Note: the PDK is modified. The flow below ran on IHP SG13G2 with a modified .lib file, in which the cells' delays, pin capacitances and power were randomly rescaled. The results are therefore not those of the original IHP SG13G2. The other PDK files (.lef, .gds, wire RC) are unchanged.

`src/rtl/guard_dispatch_fsm.sv`:
```
`default_nettype none
// ============================================================================
// Module   : guard_dispatch_fsm
// Brief    : Guarded accumulator FSM; sums valid words, emits after LIMIT
//            words or on overflow, terminates on an MSB-flagged word.
//            Optional GUARD_DISPATCH_STALL_EN adds out_ready back-pressure.
// Revision : 1.0 - initial release
// ============================================================================
module guard_dispatch_fsm #(
    parameter int DATA_W  = 8,
    parameter int COUNT_W = 4,
    parameter int LIMIT   = 10
) (
    input  logic              clk,
    input  logic              rst,
    input  logic              in_valid,
    input  logic [DATA_W-1:0] in_data,
`ifdef GUARD_DISPATCH_STALL_EN
    input  logic              out_ready,
`endif
    output logic              out_valid,
    output logic [DATA_W-1:0] out_data,
    output logic              cont
);

    typedef enum logic [1:0] {
        S_START = 2'd0,
        S_ACC   = 2'd1,
        S_EMIT  = 2'd2,
        S_DONE  = 2'd3
    } state_t;

    localparam logic [COUNT_W-1:0] c_cnt_last = COUNT_W'(LIMIT - 1);
    localparam logic [COUNT_W-1:0] c_cnt_one  = COUNT_W'(1);

    state_t              r_state;
    state_t              w_state_nxt;
    logic [DATA_W-1:0]   r_acc;
    logic [DATA_W-1:0]   w_acc_nxt;
    logic [COUNT_W-1:0]  r_cnt;
    logic [COUNT_W-1:0]  w_cnt_nxt;
    logic [DATA_W:0]     w_sum;
    logic                w_emit_done;

    assign w_sum = {1'b0, r_acc} + {1'b0, in_data};

`ifdef GUARD_DISPATCH_STALL_EN
    assign w_emit_done = out_ready;
`else
    assign w_emit_done = 1'b1;
`endif

    always_ff @(posedge clk or posedge rst) begin
        if (rst) begin
            r_state <= S_START;
            r_acc   <= '0;
            r_cnt   <= '0;
        end else begin
            r_state <= w_state_nxt;
            r_acc   <= w_acc_nxt;
            r_cnt   <= w_cnt_nxt;
        end
    end

    always_comb begin
        w_state_nxt = r_state;
        w_acc_nxt   = r_acc;
        w_cnt_nxt   = r_cnt;
        case (r_state)
            S_START: begin
                if (in_valid) begin
                    if (in_data[DATA_W-1]) begin
                        w_state_nxt = S_DONE;
                    end else if (in_data != '0) begin
                        w_acc_nxt   = in_data;
                        w_cnt_nxt   = c_cnt_one;
                        w_state_nxt = S_ACC;
                    end
                end
            end
            S_ACC: begin
                // Guard order matters: terminate beats overflow beats LIMIT.
                if (in_valid) begin
                    if (in_data[DATA_W-1]) begin
                        w_acc_nxt   = '0;
                        w_cnt_nxt   = '0;
                        w_state_nxt = S_DONE;
                    end else if (w_sum[DATA_W]) begin
                        w_acc_nxt   = '1;
                        w_state_nxt = S_EMIT;
                    end else if (r_cnt == c_cnt_last) begin
                        w_acc_nxt   = w_sum[DATA_W-1:0];
                        w_state_nxt = S_EMIT;
                    end else begin
                        w_acc_nxt   = w_sum[DATA_W-1:0];
                        w_cnt_nxt   = r_cnt + c_cnt_one;
                    end
                end
            end
            S_EMIT: begin
                if (w_emit_done) begin
                    w_acc_nxt   = '0;
                    w_cnt_nxt   = '0;
                    w_state_nxt = S_START;
                end
            end
            default: begin
                w_state_nxt = S_DONE;
            end
        endcase
    end

    assign out_valid = (r_state == S_EMIT);
    assign out_data  = out_valid ? r_acc : '0;
    assign cont      = (r_state != S_DONE);

endmodule
`default_nettype wire

```
`config.mk`:
```
export PLATFORM = ihp-sg13g2
export DESIGN_NAME = guard_dispatch_fsm
export DESIGN_NICKNAME = d
export VERILOG_FILES = /design/src/rtl/guard_dispatch_fsm.sv
export SDC_FILE = /design/constraint.sdc
export NUM_CORES = 1
export LEC_CHECK = 0
export BUFFER_PORTS_ARGS = -buffer_cell sg13g2_buf_4
export CAP_MARGIN = 10
export CORE_MARGIN = 20
export CORE_UTILIZATION = 51
export DETAILED_ROUTE_END_ITERATION = 12
export LIB_FILES = /design/modified/sg13g2_stdcell_typ_1p20V_25C.lib
export MAX_ROUTING_LAYER = Metal4
export PLACE_DENSITY = 0.79
export REMOVE_ABC_BUFFERS = 1
export SLEW_MARGIN = 20
export SYNTH_ARGS = -nofsm -noshare
export SYNTH_HDL_FRONTEND = slang
export SYNTH_SLANG_ARGS = --single-unit
```
`constraint.sdc`:
```
create_clock -name clk -period 2.8 [get_ports clk]
set_input_delay 0.14 -clock clk [delete_from_list [all_inputs] [get_ports clk]]
set_output_delay 0.14 -clock clk [all_outputs]
set_load 0.01 [all_outputs]
```
`ihp-sg13g2_excerpts/config.mk`:
```
# From ihp-sg13g2/config.mk (excerpt)
# A value set with ?= is a default, which the design's own settings replace.
export DONT_USE_CELLS += \
sg13g2_lgcp_1 \
sg13g2_sighold \
sg13g2_slgcp_1 \
sg13g2_dfrbp_2
export IO_PLACER_V ?= Metal2
export IO_PLACER_H ?= Metal3
export CORE_MARGIN ?= 17.5
export PLACE_DENSITY ?= 0.65
export MIN_ROUTING_LAYER    ?= Metal2
export MAX_ROUTING_LAYER    ?= Metal5
```
`ihp-sg13g2_excerpts/tech.lef`:
```
# From ihp-sg13g2/lef/sg13g2_tech.lef (excerpt)
LAYER Metal2
  TYPE ROUTING ;
  DIRECTION VERTICAL ;
  PITCH 0.48 ;
  WIDTH 0.20 ;
END Metal2
LAYER Metal3
  TYPE ROUTING ;
  DIRECTION HORIZONTAL ;
  PITCH 0.42 ;
  WIDTH 0.20 ;
END Metal3
LAYER Metal4
  TYPE ROUTING ;
  DIRECTION VERTICAL ;
  PITCH 0.48 ;
  WIDTH 0.20 ;
END Metal4
LAYER Metal5
  TYPE ROUTING ;
  DIRECTION HORIZONTAL ;
  PITCH 0.42 ;
  WIDTH 0.20 ;
END Metal5
# From ihp-sg13g2/lef/sg13g2_stdcell.lef (excerpt)
SITE CoreSite
  CLASS CORE ;
  SIZE 0.48 BY 3.78 ;
END CoreSite
```
`ihp-sg13g2_excerpts/setRC.tcl`:
```
# From ihp-sg13g2/setRC.tcl (excerpt)
# Resistance in kohm and capacitance in pF, per um of wire. Final timing uses extracted values instead.
set_layer_rc -layer Metal2 -resistance 2.53519E-03 -capacitance 1.69121E-04
set_layer_rc -layer Metal3 -resistance 1.54329E-03 -capacitance 1.82832E-04
set_layer_rc -layer Metal4 -resistance 6.31424E-04 -capacitance 1.66454E-04
set_layer_rc -layer Metal5 -resistance 6.84051E-04 -capacitance 8.57431E-05
set_wire_rc -signal -resistance 2.07259E-03 -capacitance 1.73072E-04
set_wire_rc -clock -resistance 2.48603E-03 -capacitance 1.44812E-04
```
`ihp-sg13g2_excerpts/modified/cells.lib`:
```
/* modified .lib (not the original values) */
/* An excerpt, not the whole library; the values are the modified ones that the flow read. Cells:
   for some kinds of gate, the type with the most instances after synthesis of run 1. It also covers
   part of the worst setup path after layout of run 1. Some of that path's arcs have their delay
   table, with only the index points near the path's slews and loads. Where several tables fit an
   arc's edges, the slowest sets its delay; tables that set no delay on this path are left out.
   Further tables are examples, with their first few index points only. Everything else is left out.
   */
/* /design/modified/sg13g2_stdcell_typ_1p20V_25C.lib (modified) */
library (sg13g2_stdcell_typ_1p20V_25C) {
  delay_model : table_lookup;
  capacitive_load_unit (1,pf);
  leakage_power_unit : "1pW";
  time_unit : "1ns";
  voltage_unit : "1V";
  nom_voltage : 1.2;
  power_lut_template (POWER_7x7ds1) {
    variable_1 : input_transition_time;
    variable_2 : total_output_net_capacitance;
  }
  lu_table_template (TIMING_DELAY_7x7ds1) {
    variable_1 : input_net_transition;
    variable_2 : total_output_net_capacitance;
  }
  power_lut_template (passive_POWER_7x1ds1) {
    variable_1 : input_transition_time;
  }
  cell (sg13g2_a21oi_1) {
    area : 9.072;
    cell_leakage_power : 111.043;
    pin (Y) {
      direction : "output";
      function : "!((A1*A2)+B1)";
    }
    pin (A1) {
      direction : "input";
      capacitance : 0.00313448;
      rise_capacitance : 0.00310536;
      fall_capacitance : 0.0031636;
    }
    pin (A2) {
      direction : "input";
      capacitance : 0.00317147;
      rise_capacitance : 0.00321965;
      fall_capacitance : 0.00312329;
    }
    pin (B1) {
      direction : "input";
      capacitance : 0.00299342;
      rise_capacitance : 0.00306675;
      fall_capacitance : 0.0029201;
    }
  }
  cell (sg13g2_a221oi_1) {
    area : 14.5152;
    pin (Y) {
      direction : "output";
      function : "!((A1*A2)+(B1*B2)+C1)";
      timing () {
        related_pin : "A1";
        timing_sense : negative_unate;
        timing_type : combinational;
        when : "(A2 * B1 * !B2 * !C1)";
        cell_rise (TIMING_DELAY_7x7ds1) {
          index_1 ("0.174, 0.3294");
          index_2 ("0.001, 0.0234, 0.039");
          values ( \
            "0.205899, 0.479801, 0.663615", \
            "0.243468, 0.534596, 0.720841" \
          );
        }
      }
    }
    pin (A1) {
      direction : "input";
      capacitance : 0.00308521;
      rise_capacitance : 0.0030589;
      fall_capacitance : 0.00311152;
    }
    pin (A2) {
      direction : "input";
      capacitance : 0.00312257;
      rise_capacitance : 0.00317279;
      fall_capacitance : 0.00307236;
    }
    pin (B1) {
      direction : "input";
      capacitance : 0.00304151;
      rise_capacitance : 0.00303286;
      fall_capacitance : 0.00305016;
    }
    pin (B2) {
      direction : "input";
      capacitance : 0.00314141;
      rise_capacitance : 0.00320866;
      fall_capacitance : 0.00307418;
    }
    pin (C1) {
      direction : "input";
      capacitance : 0.00297014;
      rise_capacitance : 0.0030507;
      fall_capacitance : 0.00288957;
    }
  }
  cell (sg13g2_and2_1) {
    area : 9.072;
    cell_leakage_power : 137.61;
    pin (X) {
      direction : "output";
      function : "(A*B)";
      timing () {
        related_pin : "A";
        timing_sense : positive_unate;
        timing_type : combinational;
        cell_rise (TIMING_DELAY_7x7ds1) {
          index_1 ("0.0186, 0.0966, 0.174");
          index_2 ("0.001, 0.0234");
          values ( \
            "0.106076, 0.216131", \
            "0.15758, 0.269192", \
            "0.191378, 0.304312" \
          );
        }
      }
    }
    pin (A) {
      direction : "input";
      capacitance : 0.00190692;
      rise_capacitance : 0.00190828;
      fall_capacitance : 0.00190556;
    }
    pin (B) {
      direction : "input";
      capacitance : 0.00190209;
      rise_capacitance : 0.00194212;
      fall_capacitance : 0.00186206;
    }
  }
  cell (sg13g2_buf_2) {
    area : 9.072;
    cell_leakage_power : 172.468;
    pin (X) {
      direction : "output";
      function : "A";
      timing () {
        related_pin : "A";
        timing_sense : positive_unate;
        timing_type : combinational;
        cell_fall (TIMING_DELAY_7x7ds1) {
          index_1 ("0.174, 0.3294");
          index_2 ("0.001, 0.0468");
          values ( \
            "0.247211, 0.37925", \
            "0.315861, 0.457607" \
          );
        }
      }
    }
    pin (A) {
      direction : "input";
      capacitance : 0.00220018;
      rise_capacitance : 0.00223692;
      fall_capacitance : 0.00216344;
    }
  }
  cell (sg13g2_dfrbpq_1) {
    area : 48.9888;
    cell_leakage_power : 633.04;
    pin (Q) {
      direction : "output";
      function : "IQ";
      timing () {
        related_pin : "CLK";
        timing_sense : non_unate;
        timing_type : rising_edge;
        cell_fall (TIMING_DELAY_7x7ds1) {
          index_1 ("0.0186, 0.0966, 0.174, 0.3294");
          index_2 ("0.0234, 0.039, 0.0648");
          values ( \
            "0.240486, 0.280291, 0.345988", \
            "0.283881, 0.323843, 0.389506", \
            "0.312923, 0.352842, 0.418484", \
            "0.354957, 0.394926, 0.460538" \
          );
        }
      }
    }
    pin (CLK) {
      direction : "input";
      capacitance : 0.00224344;
      rise_capacitance : 0.00240517;
      fall_capacitance : 0.00205475;
      internal_power () {
        rise_power (passive_POWER_7x1ds1) {
          index_1 ("0.0186, 0.0966, 0.174");
          values ( \
            "0.0055234, 0.00533025, 0.00534345" \
          );
        }
      }
    }
    pin (D) {
      direction : "input";
      capacitance : 0.00114989;
      rise_capacitance : 0.00114172;
      fall_capacitance : 0.00115807;
    }
    pin (RESET_B) {
      direction : "input";
      capacitance : 0.00412019;
      rise_capacitance : 0.00412824;
      fall_capacitance : 0.00411349;
    }
    ff (IQ,IQN) {
      clear : "RESET_B'";
      clocked_on : "CLK";
      next_state : "D";
    }
  }
  cell (sg13g2_inv_1) {
    area : 5.4432;
    cell_leakage_power : 107.735;
    pin (Y) {
      direction : "output";
      function : "!(A)";
      timing () {
        related_pin : "A";
        timing_sense : negative_unate;
        timing_type : combinational;
        cell_rise (TIMING_DELAY_7x7ds1) {
          index_1 ("0.0186, 0.0966, 0.174");
          index_2 ("0.001, 0.0234");
          values ( \
            "0.0275567, 0.113762", \
            "0.0533768, 0.170688", \
            "0.0662755, 0.21578" \
          );
        }
      }
    }
    pin (A) {
      direction : "input";
      capacitance : 0.0025807;
      rise_capacitance : 0.00262728;
      fall_capacitance : 0.00253414;
    }
  }
  cell (sg13g2_mux2_1) {
    area : 18.144;
    cell_leakage_power : 307.924;
    pin (X) {
      direction : "output";
      function : "(!S*A0)+(S*A1)";
      timing () {
        related_pin : "A0";
        timing_sense : positive_unate;
        timing_type : combinational;
        cell_rise (TIMING_DELAY_7x7ds1) {
          index_1 ("0.0186, 0.0966, 0.174");
          index_2 ("0.001, 0.0234");
          values ( \
            "0.0863164, 0.163473", \
            "0.125117, 0.202637", \
            "0.151521, 0.230016" \
          );
        }
      }
    }
    pin (A0) {
      direction : "input";
      capacitance : 0.00266933;
      rise_capacitance : 0.00271009;
      fall_capacitance : 0.00262856;
    }
    pin (A1) {
      direction : "input";
      capacitance : 0.00276923;
      rise_capacitance : 0.00280982;
      fall_capacitance : 0.00272863;
    }
    pin (S) {
      direction : "input";
      capacitance : 0.0048483;
      rise_capacitance : 0.00489273;
      fall_capacitance : 0.00480387;
    }
  }
  cell (sg13g2_nand2_1) {
    area : 7.2576;
    cell_leakage_power : 139.742;
    pin (Y) {
      direction : "output";
      function : "!(A*B)";
    }
    pin (A) {
      direction : "input";
      capacitance : 0.00282821;
      rise_capacitance : 0.00286909;
      fall_capacitance : 0.00278734;
    }
    pin (B) {
      direction : "input";
      capacitance : 0.00291856;
      rise_capacitance : 0.00303411;
      fall_capacitance : 0.002803;
    }
  }
  cell (sg13g2_nand2_2) {
    area : 10.8864;
    pin (Y) {
      direction : "output";
      function : "!(A*B)";
      timing () {
        related_pin : "B";
        timing_sense : negative_unate;
        timing_type : combinational;
        cell_fall (TIMING_DELAY_7x7ds1) {
          index_1 ("0.174, 0.3294");
          index_2 ("0.001, 0.0468, 0.078");
          values ( \
            "0.125186, 0.357014, 0.481362", \
            "0.154765, 0.448697, 0.587971" \
          );
        }
      }
    }
    pin (A) {
      direction : "input";
      capacitance : 0.00547979;
      rise_capacitance : 0.00557054;
      fall_capacitance : 0.00538905;
    }
    pin (B) {
      direction : "input";
      capacitance : 0.00559887;
      rise_capacitance : 0.00583326;
      fall_capacitance : 0.00536447;
    }
  }
  cell (sg13g2_nor2_1) {
    area : 7.2576;
    cell_leakage_power : 115.264;
    pin (Y) {
      direction : "output";
      function : "!(A+B)";
      timing () {
        related_pin : "A";
        timing_sense : negative_unate;
        timing_type : combinational;
        cell_rise (TIMING_DELAY_7x7ds1) {
          index_1 ("0.0186, 0.0966");
          index_2 ("0.001, 0.0234");
          values ( \
            "0.08054, 0.332001", \
            "0.125972, 0.391757" \
          );
        }
      }
      internal_power () {
        related_pin : "B";
        rise_power (POWER_7x7ds1) {
          index_1 ("0.0186, 0.0966");
          index_2 ("0.001, 0.0234");
          values ( \
            "0.00197527, 0.00234472", \
            "0.0019015, 0.00212074" \
          );
        }
      }
    }
    pin (A) {
      direction : "input";
      capacitance : 0.00264539;
      rise_capacitance : 0.0026206;
      fall_capacitance : 0.00267019;
    }
    pin (B) {
      direction : "input";
      capacitance : 0.00253958;
      rise_capacitance : 0.00260371;
      fall_capacitance : 0.00247545;
    }
  }
  cell (sg13g2_o21ai_1) {
    area : 9.072;
    cell_leakage_power : 138.038;
    pin (Y) {
      direction : "output";
      function : "!((A1+A2)*B1)";
      timing () {
        related_pin : "A2";
        timing_sense : negative_unate;
        timing_type : combinational;
        cell_rise (TIMING_DELAY_7x7ds1) {
          index_1 ("0.0966, 0.174");
          index_2 ("0.001, 0.0234");
          values ( \
            "0.0975661, 0.279711", \
            "0.120482, 0.318342" \
          );
        }
      }
      internal_power () {
        related_pin : "B1";
        rise_power (POWER_7x7ds1) {
          index_1 ("0.0186, 0.0966");
          index_2 ("0.001, 0.0234, 0.039");
          values ( \
            "0.0014327, 0.00186716, 0.00186071", \
            "0.00130295, 0.00166749, 0.00170045" \
          );
        }
      }
    }
    pin (A1) {
      direction : "input";
      capacitance : 0.00279839;
      rise_capacitance : 0.00287527;
      fall_capacitance : 0.0027215;
    }
    pin (A2) {
      direction : "input";
      capacitance : 0.0027727;
      rise_capacitance : 0.00292786;
      fall_capacitance : 0.00261754;
    }
    pin (B1) {
      direction : "input";
      capacitance : 0.00266399;
      rise_capacitance : 0.00273868;
      fall_capacitance : 0.0025893;
    }
  }
  cell (sg13g2_or4_1) {
    area : 14.5152;
    cell_leakage_power : 242.013;
    pin (X) {
      direction : "output";
      function : "(A+B+C+D)";
      timing () {
        related_pin : "A";
        timing_sense : positive_unate;
        timing_type : combinational;
        cell_fall (TIMING_DELAY_7x7ds1) {
          index_1 ("0.0966, 0.174, 0.3294");
          index_2 ("0.001, 0.0234");
          values ( \
            "0.274138, 0.386298", \
            "0.298505, 0.411473", \
            "0.334853, 0.450598" \
          );
        }
      }
    }
    pin (A) {
      direction : "input";
      capacitance : 0.00289839;
      rise_capacitance : 0.00291314;
      fall_capacitance : 0.00288364;
    }
    pin (B) {
      direction : "input";
      capacitance : 0.00279681;
      rise_capacitance : 0.00283612;
      fall_capacitance : 0.00275751;
    }
    pin (C) {
      direction : "input";
      capacitance : 0.00276012;
      rise_capacitance : 0.00281721;
      fall_capacitance : 0.00270303;
    }
    pin (D) {
      direction : "input";
      capacitance : 0.00266816;
      rise_capacitance : 0.00278496;
      fall_capacitance : 0.00255137;
    }
  }
  cell (sg13g2_xnor2_1) {
    area : 14.5152;
    cell_leakage_power : 214.244;
    pin (Y) {
      direction : "output";
      function : "!(A^B)";
      timing () {
        related_pin : "A";
        timing_sense : non_unate;
        timing_type : combinational;
        cell_rise (TIMING_DELAY_7x7ds1) {
          index_1 ("0.0186, 0.0966, 0.174");
          index_2 ("0.001, 0.0234, 0.039");
          values ( \
            "0.0848579, 0.290807, 0.431101", \
            "0.127823, 0.340989, 0.481851", \
            "0.154514, 0.384333, 0.526411" \
          );
        }
      }
    }
    pin (A) {
      direction : "input";
      capacitance : 0.00466609;
      rise_capacitance : 0.00469363;
      fall_capacitance : 0.00463854;
    }
    pin (B) {
      direction : "input";
      capacitance : 0.0042233;
      rise_capacitance : 0.00424098;
      fall_capacitance : 0.00420562;
    }
  }
}
```
The following results are with the modified .lib, not the original.
---- After elaboration in Yosys (flattened, before gate mapping) ----
Cells that the tools add are included.
cells by class
  $add $sub $neg .......................... 2
  reduce and logical (&&, ||, !) cells .... 6
  equality and inequality tests ........... 12
  muxes and demuxes ....................... 24
operators with widths
  kind                 number
  $mux 8               7
  $mux 4               7
  $pmux 8 s3           1
  $mux 2               7
  $pmux 4 s3           1
  $ne 2x2->1 const B   5
  $add 8x8->9          1
  $ne 3x3->1 const B   3
  $reduce_bool 8->1    1
  $reduce_and 7->1     1
  $pmux 2 s3           1
  $reduce_and 5->1     1
  $add 4x1->4 const B  1
  $eq 4x4->1 const B   1
  $ne 4x4->1 const B   1
  $reduce_and 4->1     1
  $reduce_bool 3->1    1
  $eq 2x1->1 const B   1
  $eq 2x2->1 const B   1
  $logic_not 2->1      1
storage, ports and cells
  input port bits ......................... 11
  register bits after elaboration ......... 14
  word-level logic and storage cells ...... 47

---- Depth between registers and ports, before layout ----
Gate-level depths: netlist of run 1.
  depth after elaboration ................. 6
  mapped depth ............................ 9

---- Worst setup path after synthesis of run 1 ----
Ideal clock, no wire load.
  path kind ............................... reg-to-reg
  from .................................... reg r_acc[2]
  to ...................................... reg r_cnt[0]
  path buffers ............................ 1
  library setup time ...................... 0.140 ns
  arrival time ............................ 1.980 ns
  period minus slack after synthesis ...... 2.120 ns
  path slack .............................. 0.680 ns
  cell stages (with the launch flop) ...... 10
  path through ............................ dfrbpq_1 buf_16 nor2_2 nor3_2 a221oi_1 o21ai_1 o21ai_1 nand2_2 nor4_2 or4_1
on the way
  longest elaborated chain between the ends .. 3
ends and longest elaborated chain
  element                     line  text
  start: declaration          38    logic [DATA_W-1:0] r_acc;
  start signal: assignment    60    r_acc <= w_acc_nxt;
  $add 8x8->9                 45    assign w_sum = {1'b0, r_acc} + {1'b0, in_data};
  $ne 3x3->1 (no line)        n/a
  $reduce_and 7->1 (no line)  n/a
  end signal: assignment      61    r_cnt <= w_cnt_nxt;
  end: declaration            40    logic [COUNT_W-1:0] r_cnt;
No other way between the ends.
A chain may end at the register's enable or synchronous reset.

---- Worst setup path in the final report of run 1 ----
  from .................................... reg r_acc[0]
  to ...................................... reg r_cnt[1]
The elaborated chain is that of the path after synthesis.

---- The excerpt's cells in the synthesized netlist of run 1 ----
cells by type
  library cell      number  total area (um2)
  o21ai_1           28      254.0
  nor2_1            18      130.6
  dfrbpq_1          14      685.8
  nand2_1           14      101.6
  a21oi_1           13      117.9
  inv_1             13      70.8
  and2_1            8       72.6
  xnor2_1           7       101.6
  a221oi_1          6       87.1
  buf_2             4       36.3
  or4_1             3       43.5
  nand2_2           2       21.8
  mux2_1            1       18.1
  other types (19)  58      709.2
  total             189     2451.0

---- Cell delays on the worst setup path of the routed design of run 1 ----
With extracted wires. A load is pins plus wire; the timer also models wire resistance, so a delay can differ from the table's value at that load.
launch
  path kind ............................... reg-to-reg
  clock arrival at the launching flip-flop .. 0.3684 ns
arcs
  library cell  timing arc  edges       wire delay to the input (ns)  input transition (ns)  fanout  output load (pF)  arc delay (ns)  output arrival (ns)
  dfrbpq_1      CLK->Q      rise->fall  0.0000                        0.1502                 6       0.0237            0.3045          0.6728
  a21oi_1       A1->Y       fall->rise  0.0004                        0.0904                 2       0.0084            0.1545          0.8277
  a22oi_1       A2->Y       rise->fall  0.0001                        0.1303                 4       0.0185            0.2279          1.0557
  a221oi_1      A1->Y       fall->rise  0.0002                        0.1798                 3       0.0135            0.3604          1.4163
  o21ai_1       A1->Y       rise->fall  0.0001                        0.3046                 4       0.0162            0.2242          1.6406
  o21ai_1       A2->Y       fall->rise  0.0001                        0.1599                 3       0.0140            0.2292          1.8700
  nand2_2       B->Y        rise->fall  0.0001                        0.2063                 6       0.0246            0.2574          2.1274
  buf_2         A->X        fall->fall  0.0001                        0.1837                 5       0.0216            0.3110          2.4385
  or4_1         A->X        fall->fall  0.0002                        0.1005                 1       0.0092            0.3164          2.7551
  nand3_1       B->Y        fall->rise  0.0002                        0.0810                 1       0.0020            0.0972          2.8525
at the end point
  arrival time ............................ 2.8525 ns
  required time ........................... 3.0387 ns
  path slack .............................. 0.1862 ns

The following results are with the modified .lib, not the original.
==> out/summary.md, run 1 <==
### Status
* finished clean — outcome

### STA
* 72.5% — Max-Slew Margin vs Limit
* 689 ps — worst-margin pin slew
* 0 — total count of hold-check failures in the final report
* 0 — Slew Viols, Final
* 0 ps — setup TNS
* no — RSZ-0062 raised after global routing
* 0 — pins over their fanout limit
* 93.4% — final cycle utilization of the critical path
* 0 — endpoints failing setup
* 8.31 ps — Clock Skew
* 2610 ps — Min Clock Period, post-route
* 0.383 GHz — fmax

### Yosys
* dfrbpq_1 — Most used DFF post-synth
* 32 — count of different cell masters after synthesis
* 13.0 um2 — syn_area_per_cell
* 1 — Yosys warnings
* 28.0% — fraction of the yosys area taken by sequential cells
* 2450 um2 — netlist area before placement
* 14 — post-synthesis sequential element count
* 189 — count of mapped cells out of synthesis

### Setup path
* 1 — sum of buffers and inverters on the critical path
* 2850 ps — arrival time at the worst endpoint
* 3040 ps — endpoint required time on the critical path
* flop — Worst setup SP type
* compound AO/OA/AOI/OAI gates — delay-heaviest family, CP
* flop — Crit. End Element
* 6 — critical path peak fanout
* reg -> reg — type of the worst setup path
* 360 ps — Largest stage delay, worst path
* o21ai_1 — Top cell by count, worst path
* a221oi_1 — Slowest cell on crit path
* a21oi_1 -> a22oi_1 -> a221oi_1 -> o21ai_1 -> o21ai_1 -> nand2_2 -> buf_2 -> or4_1 -> nand3_1 — cells traversed along the worst timing path

### Finish
* o21ai_1 (28), buf_4 (20), nor2_1 (18), nand2_1 (14), dfrbpq_1 (14) — most frequent cells in the layout
* 229 — nets@finish
* 2680 um2 — post-route design area
* o21ai_1 — commonest non-fill, non-tap cell in the layout
* 9.33% — area delta synth->final
* 216 — post-route insts no fill
* 15.7% — share of final-layout standard cells stronger than drive strength 1
* 60.3% — Util after Layout
* 0 — count of antenna diodes in the layout
* 258 — fill cell count

### Pwr
* 207 nW — leakage power
* 242 nW/um2 — ratio of total power to cell area
* 1.31 mV — IR Drop Worst-Case VDD

### Floorplan
* 0 — total number of tap cells
* 109 um — die extent in y
* 4440 um2 — area of the core region
* 17 — row count
* 109 um — die width
* 12000 um2 — die area
* 55.2% — starting density of the core
* 21 — number of top-level design ports

### Hold path
* in -> reg — type of the most critical hold path

### Clock tree
* done — CTS tree
* 380 ps — clock latency of the later-clocked register in the worst-skew pair
* 0 — # hold bufs at CTS
* 150 ps — clock transition at the registers of the reported paths
* 14 — CTS sink count
* 2 — maximum count of clock buffers along a single path
* 1 — H-tree depth
* buf_2 — Root Driver
* 3 — clock buffer count from CTS

### Placed design
* 213 — number of placed instances, taps included
* 2650 um2 — standard cell area after detailed placement
* 4.44 mm — DPL Wire Length
* 20 — count of buffers inserted at the top-level ports
* 0.605 — routability-driven placement congestion ratio

### Routing
* 197 — 1st-iter DRT viols
* 7.09 — per-cell via count in the routed design
* 453 um — WL Metal4
* 4 — first-pass detailed-route iteration total
* 25.3 um — Routed wire per std cell
* 0 — number of design rule violations left after detail routing
* 2.32 mm — routed length on Metal3
* 2.70 mm — wl on Metal2
* 1531 — via count
* 5.47 mm — total wire length after detailed routing
* 0 — number of nets still failing antenna checks after routing

### Global route
* 1439 — via count of the first global-routing pass
* 8.80% — all-layer global routing usage
* 8.91 mm — first-pass GRT wire length
* 0 — final global-route overflow total
* 9 — largest net degree at the start of global routing
* 0 — antenna violations before repair

### Run
* 0 — maxcap violations

==> synth_stat cells, types with 2 or more instances <==
cell type  instances  area share, %
a22oi_1            7            3.1
nand2_1           14            4.1
nand2b_1           5            1.9
or4_1              3            1.8
o21ai_1           28             10
dfrbpq_1          14             28
a221oi_1           6            3.6
nand3_1            6            2.2
buf_8              2            1.9
or2_1              2           0.74
nor2_1            18            5.3
buf_2              4            1.5
and2_1             8            3.0
nor2b_1            4            1.5
nand2_2            2           0.89
xnor2_1            7            4.1
a21oi_1           13            4.8
nor4_1             4            1.8
buf_1              2           0.59
nor2_2             3            1.3
xor2_1             2            1.2
nand4_1            2           0.89
buf_16             2            3.7
nor3_1             8            3.0
a21o_1             4            2.1
inv_1             13            2.9
==> layout make-up <==
cell class	count	area [um2]	area share [%]
Timing Repair Buffer	35	405	15.1
Sequential cell	14	686	25.6
Multi-Input combinational cell	151	1490	55.7
Inverter	13	70.8	2.64
Clock buffer	3	27.2	1.02
==> through the flow <==
step	hold slack [ps]	setup slack, ps	total power, mW
finish	94.0	186	0.647
global route	97.4	18.4	0.706
CTS	84.7	191	0.641
detailed placement	365	222	0.586
global placement	365	378	0.567
floorplan	282	779	0.448
==> sequential cells by signal, summed over array words and instances, names as in the netlist <==
signal	cells
r_state	2
r_cnt	4
r_acc	8
==> power by group <==
group	total (mW)	internal (mW)	switching [mW]
logic	0.368	0.123	0.244
clock network	0.0530	0.0148	0.0381
registers	0.226	0.177	0.0490
total	0.647	0.316	0.331
==> routing by layer <==
metal / share of wire (%) / global-route usage, % / vias up
Metal1: - / - / 728
Metal2: 49 / 16.7 / 711
Metal3: 42 / 9.11 / 92
Metal4: 8.3 / 0.477 / 0
Metal5: 0 / - / -
==> repair_timing <==
action,4_1_cts,5_1_grt
endpoints found under the setup margin,0,2
resized for setup,0,2
setup buffers,0,0
==> final timing paths <==
kind / cells after the start / from / slack, ps / end
worst max-delay path: 9 / r_acc[0]$_DFFE_PP0P_ / 190 / r_cnt[1]$_DFFE_PP0P_
worst min-delay path: 3 / in_valid / 90 / r_state[1]$_DFFE_PP0P_
worst max register to register: 9 / r_acc[0]$_DFFE_PP0P_ / 190 / r_cnt[1]$_DFFE_PP0P_
worst min register to register: 2 / r_cnt[2]$_DFFE_PP0P_ / 400 / r_cnt[2]$_DFFE_PP0P_
max in group asynchronous: 3 / rst / 2210 / r_acc[0]$_DFFE_PP0P_
min in group asynchronous: 2 / rst / 120 / r_acc[7]$_DFFE_PP0P_
==> cells by family after synthesis <==
| logic type | synth area share, % |
|---|---|
| flip-flops | 28.0 |
| buffers and inverters | 11.2 |
| AND/OR/NAND/NOR | 30.9 |
| multiplexers | 0.740 |
| AO/OA/AOI/OAI | 23.9 |
| XOR/XNOR | 5.33 |
==> worst register-to-register path, stage by stage, from the launching register on <==
cell and delay (ps):
dfrbpq_1 300, a21oi_1 150, a22oi_1 230, a221oi_1 360, o21ai_1 220, o21ai_1 230, nand2_2 260, buf_2 310
or4_1 320, nand3_1 100
(Power assumes the default switching activity.)
==> inputs of run 2 (changes only) <==
==> constraint.sdc (replaced) <==
create_clock -name clk -period 2.8 [get_ports clk]
set_input_delay 0.42 -clock clk [delete_from_list [all_inputs] [get_ports clk]]
set_output_delay 0.42 -clock clk [all_outputs]
set_load 0.01 [all_outputs]
The following results are with the modified .lib, not the original.
==> run 2 against run 1 <==
Effect of this change:
- clock power decreased by 3%
- maximum frequency increased by 3.3%
- largest cell class unchanged
- routed wire length decreased by 3.7%
- worst hold slack improved by 270 ps
- sequential power about the same
- largest power group unchanged
- via count decreased by 2.7%
- sequential share of layout area decreased by 0.086 points
- register-to-register slack improved by 120 ps
- critical path depth decreased by 4
- utilization increased by 0.20 points
- first-iteration DRC count decreased by 29%
==> out/summary.md, run 2 (synthesis results as in run 1) <==
### Placed design
* 4.24 mm — DPL Wire Length
* 0.599 — routability-driven placement congestion ratio
* 2660 um2 — standard cell area after detailed placement
* 72.5 ps — placement-stage worst setup slack
* 20 — count of buffers inserted at the top-level ports

### Clock tree
* 1 — H-tree depth
* 140 ps — clock transition at the registers of the reported paths
* done — CTS tree
* 0 — number of gates resized after CTS
* 0 — # hold bufs at CTS
* 2 — maximum count of clock buffers along a single path
* 0 — post-CTS setup buffer count
* 3 — clock buffer count from CTS
* buf_2 — Root Driver
* 14 — CTS sink count
* 380 ps — clock latency of the later-clocked register in the worst-skew pair

### STA
* 0 — Slew Viols, Final
* 0 — total count of hold-check failures in the final report
* 0 ps — setup TNS
* 616 ps — worst-margin pin slew
* 0 — endpoints failing setup
* 90.4% — final cycle utilization of the critical path
* 0 — pins over their fanout limit
* 269 ps — final worst-path setup slack
* 21.1 ps — Clock Skew
* 362 ps — Final Hold Slack
* 2530 ps — Min Clock Period, post-route
* no — RSZ-0062 raised after global routing
* 75.4% — Max-Slew Margin vs Limit
* 0.395 GHz — fmax

### Global route
* 0 — antenna violations before repair
* 8.70% — all-layer global routing usage
* 9 — largest net degree at the start of global routing
* 8.79 mm — first-pass GRT wire length
* 1461 — via count of the first global-routing pass
* 0 — final global-route overflow total

### Hold path
* in -> reg — type of the most critical hold path

### Pwr
* 238 nW/um2 — ratio of total power to cell area
* 2.19 mV — IR Drop Worst-Case VDD
* 639 uW — total power consumption of the routed design
* 205 nW — leakage power

### Routing
* 4 — first-pass detailed-route iteration total
* 139 — 1st-iter DRT viols
* 6.83 — per-cell via count in the routed design
* 5.27 mm — total wire length after detailed routing
* 1489 — via count
* 0 — number of design rule violations left after detail routing
* 0 — number of nets still failing antenna checks after routing
* 24.2 um — Routed wire per std cell

### Run
* 0 — maxcap violations

### Finish
* r_acc — top register by number of flip-flops
* 251 — fill cell count
* 2690 um2 — post-route design area
* 231 — nets@finish
* o21ai_1 — commonest non-fill, non-tap cell in the layout
* o21ai_1 (28), buf_4 (20), nor2_1 (18), buf_1 (17) — most frequent cells in the layout
* 9.70% — area delta synth->final
* 14.2% — share of final-layout standard cells stronger than drive strength 1
* 0 — count of antenna diodes in the layout
* 8 — number of flip-flops in the largest register
* r_acc: 8 flops, r_cnt: 4 flops, r_state: 2 flops — biggest regs

### Setup path
* 8 — critical path peak fanout
* r_acc[0]$_DFFE_PP0P_ — origin of the critical flop-to-flop path
* nor2_1 — Slowest cell on crit path
* r_state[1]$_DFFE_PP0P_ — worst setup path startpoint
* 310 ps — flop2flop setup slack
* inv_1 -> nor2_1 -> buf_1 -> and2_1 -> buf_4 — cells traversed along the worst timing path
* primary output — Crit. End Element
* reg -> out — type of the worst setup path
* 2110 ps — arrival time at the worst endpoint
* out_data[3] — Critical Path End
* flop — Worst setup SP type
* 9 — depth of the worst register-to-register path
* 2380 ps — endpoint required time on the critical path
* r_cnt[3]$_DFFE_PP0P_ — FF-to-FF End
* 430 ps — Largest stage delay, worst path

### Floorplan
* 55.2% — starting density of the core
* 109 um — die width
* 109 um — die extent in y
* 12000 um2 — die area
* 21 — number of top-level design ports
* 0 — total number of tap cells
* 4440 um2 — area of the core region
* 17 — row count

### Status
* finished clean — outcome

## run 2: cell count changes in the layout (fill, tap and decap cells not counted), sizes merged
| cell | delta |
|---|---|
| buf | +2 |
## run 2: cell type report
class                           count  area, um2  share of cell area, %
Timing Repair Buffer               37        414                   15.4
Multi-Input combinational cell    151       1490                   55.5
Sequential cell                    14        686                   25.5
Clock buffer                        3       27.2                   1.01
Inverter                           13       70.8                   2.63
## run 2: worst min-delay path by stage
| stage | start | to | cells past startpoint |
|---|---|---|---|
| after floorplan | r_cnt[2]$_DFFE_PP0P_ | r_cnt[2]$_DFFE_PP0P_ | 2 |
| after global placement | r_cnt[2]$_DFFE_PP0P_ | r_cnt[2]$_DFFE_PP0P_ | 2 |
| after detailed placement | r_cnt[2]$_DFFE_PP0P_ | r_cnt[2]$_DFFE_PP0P_ | 2 |
| after CTS | in_valid | r_state[1]$_DFFE_PP0P_ | 3 |
| after global routing | in_valid | r_state[1]$_DFFE_PP0P_ | 3 |
| final | in_valid | r_state[1]$_DFFE_PP0P_ | 3 |
## run 2: per-stage QoR
stage,instances,utilization (%)
finish,218,60.5
global placement,215,59.9
floorplan,178,-
global route,218,60.5
CTS,218,60.5
detailed placement,215,59.9
## run 2: report_power, final
| part | internal [mW] | switching (mW) | total (mW) |
|---|---|---|---|
| clock network | 0.0147 | 0.0366 | 0.0515 |
| registers | 0.177 | 0.0489 | 0.226 |
| logic | 0.122 | 0.239 | 0.361 |
## run 2: per-layer routing
layer,vias to the layer above,routed length [um],track usage [%]
Metal1,734,-,-
Metal2,681,2610,16.2
Metal3,74,2320,9.37
Metal4,0,344,0.238
Metal5,-,0,-
## run 2: critical path, delay by kind of cell (launching register included)
family,cells,cell delay [ps]
AND/OR/NAND/NOR,2,650
buffers and inverters,3,810
flip-flops,1,280
==> inputs of run 3 (changes only) <==
- CORE_MARGIN: 20 -> 22
- REMOVE_ABC_BUFFERS: 1 -> default
The following results are with the modified .lib, not the original.
==> run 3 against run 2 <==
Effect of this change:
- total power increased by 1.2%
- clock-buffer cell count is the same
- sequential power is essentially flat
- clock skew up 2.7 ps
==> out/summary.md, run 3 (synthesis results as in run 1) <==
### Global route
* 1409 — via count of the first global-routing pass
* 9.10 mm — first-pass GRT wire length
* 0 — final global-route overflow total
* 9 — largest net degree at the start of global routing
* 0 — antenna violations before repair
* 8.76% — all-layer global routing usage

### Setup path
* 8 — critical path peak fanout
* reg -> reg — type of the worst setup path
* flop — Crit. End Element
* 9 — depth of the worst register-to-register path
* flop — Worst setup SP type
* 3030 ps — endpoint required time on the critical path
* 2670 ps — arrival time at the worst endpoint

### STA
* 0 ps — setup TNS
* 23.7 ps — Clock Skew
* 87.0% — final cycle utilization of the critical path
* 0 — total count of hold-check failures in the final report
* 650 ps — worst-margin pin slew
* 2440 ps — Min Clock Period, post-route
* 0 — endpoints failing setup
* 0.410 GHz — fmax
* 0 — Slew Viols, Final
* 74.1% — Max-Slew Margin vs Limit
* 0 — pins over their fanout limit
* no — RSZ-0062 raised after global routing

### Clock tree
* 1 — H-tree depth
* buf_2 — Root Driver
* 3 — clock buffer count from CTS
* 14 — CTS sink count
* 2 — maximum count of clock buffers along a single path
* 390 ps — clock latency of the later-clocked register in the worst-skew pair
* done — CTS tree
* 150 ps — clock transition at the registers of the reported paths
* 0 — post-CTS setup buffer count

### Routing
* 0 — number of nets still failing antenna checks after routing
* 7.05 — per-cell via count in the routed design
* 1522 — via count
* 25.3 um — Routed wire per std cell
* 0 — number of design rule violations left after detail routing
* 536 um — WL Metal4
* 5.48 mm — total wire length after detailed routing
* 2.79 mm — wl on Metal2
* 2.14 mm — routed length on Metal3
* 4 — first-pass detailed-route iteration total
* 175 — 1st-iter DRT viols

### Floorplan
* 12800 um2 — die area
* 0 — total number of tap cells
* 4700 um2 — area of the core region
* 21 — number of top-level design ports
* 18 — row count
* 52.1% — starting density of the core
* 113 um — die width
* 113 um — die extent in y

### Finish
* 0 — count of antenna diodes in the layout
* r_acc — top register by number of flip-flops
* 16.2% — share of final-layout standard cells stronger than drive strength 1
* 216 — post-route insts no fill
* o21ai_1 — commonest non-fill, non-tap cell in the layout
* 57.1% — Util after Layout
* 8 — number of flip-flops in the largest register
* o21ai_1 (28), buf_4 (20), nor2_1 (17), nand2_1 (14), dfrbpq_1 (14) — most frequent cells in the layout
* 229 — nets@finish
* r_acc: 8 flops, r_cnt: 4 flops, r_state: 2 flops — biggest regs
* 9.47% — area delta synth->final

### Hold path
* 3 — count of cells along the worst hold path
* in -> reg — type of the most critical hold path

### Placed design
* 0.617 — routability-driven placement congestion ratio
* 20 — count of buffers inserted at the top-level ports
* 4.50 mm — DPL Wire Length
* 213 — number of placed instances, taps included

### Pwr
* 235 nW — leakage power
* 2.03 mV — IR Drop Worst-Case VDD
* 241 nW/um2 — ratio of total power to cell area

### Status
* finished clean — outcome

### Run
* 0 — maxcap violations

### Yosys
* 200 — Synthesized Nets

-- run 3: cell type report --
class	count	area, um2
Clock buffer	3	27.2
Sequential cell	14	686
Inverter	13	70.8
Timing Repair Buffer	35	405
Fill cell	276	2020
Multi-Input combinational cell	151	1500
-- run 3: repair_timing --
item                       in CTS  in global routing
hold buffers                    0                  0
resized for setup               0                  2
setup endpoints to repair       0                  4
-- run 3: worst max-delay path: stages, from the launching register on --
cell and delay [ps]:
dfrbpq_1 310, a21oi_1 190, a22oi_1 270, a221oi_1 290, o21ai_1 200, o21ai_1 220, nand2_2 290, buf_1 260
o21ai_1 120, nand3_1 170
-- run 3: final timing paths --
check                                          start                endpoint  slack [ps]
worst max-delay path            r_acc[0]$_DFFE_PP0P_    r_cnt[3]$_DFFE_PP0P_         360
worst min-delay path                        in_valid  r_state[1]$_DFFE_PP0P_         350
worst max register to register  r_acc[0]$_DFFE_PP0P_    r_cnt[3]$_DFFE_PP0P_         360
worst min register to register  r_cnt[2]$_DFFE_PP0P_    r_cnt[2]$_DFFE_PP0P_         400
max in group asynchronous                        rst    r_acc[1]$_DFFE_PP0P_        1680
min in group asynchronous                        rst    r_acc[7]$_DFFE_PP0P_         530
-- run 3: metrics by stage --
step / hold slack, ps / setup slack (ps) / total power [mW] / cell area, um2
after floorplan: 326 / 540 / 0.487 / 2450
after global placement: 360 / 176 / 0.566 / 2650
after detailed placement: 359 / 145 / 0.588 / 2650
after CTS: 339 / 94.4 / 0.644 / 2680
after global routing: 322 / 56.3 / 0.712 / 2680
final: 350 / 363 / 0.647 / 2680
-- run 3: power breakdown --
| group | internal (mW) | switching (mW) |
|---|---|---|
| logic | 0.124 | 0.239 |
| registers | 0.177 | 0.0513 |
| clock network | 0.0148 | 0.0399 |
| total | 0.316 | 0.330 |
-- run 3: layer usage --
metal	track usage (%)	part of all wire [%]	vias up
Metal1	-	-	733
Metal2	17.7	51	676
Metal3	8.47	39	113
Metal4	0.232	9.8	0
Metal5	-	0	-
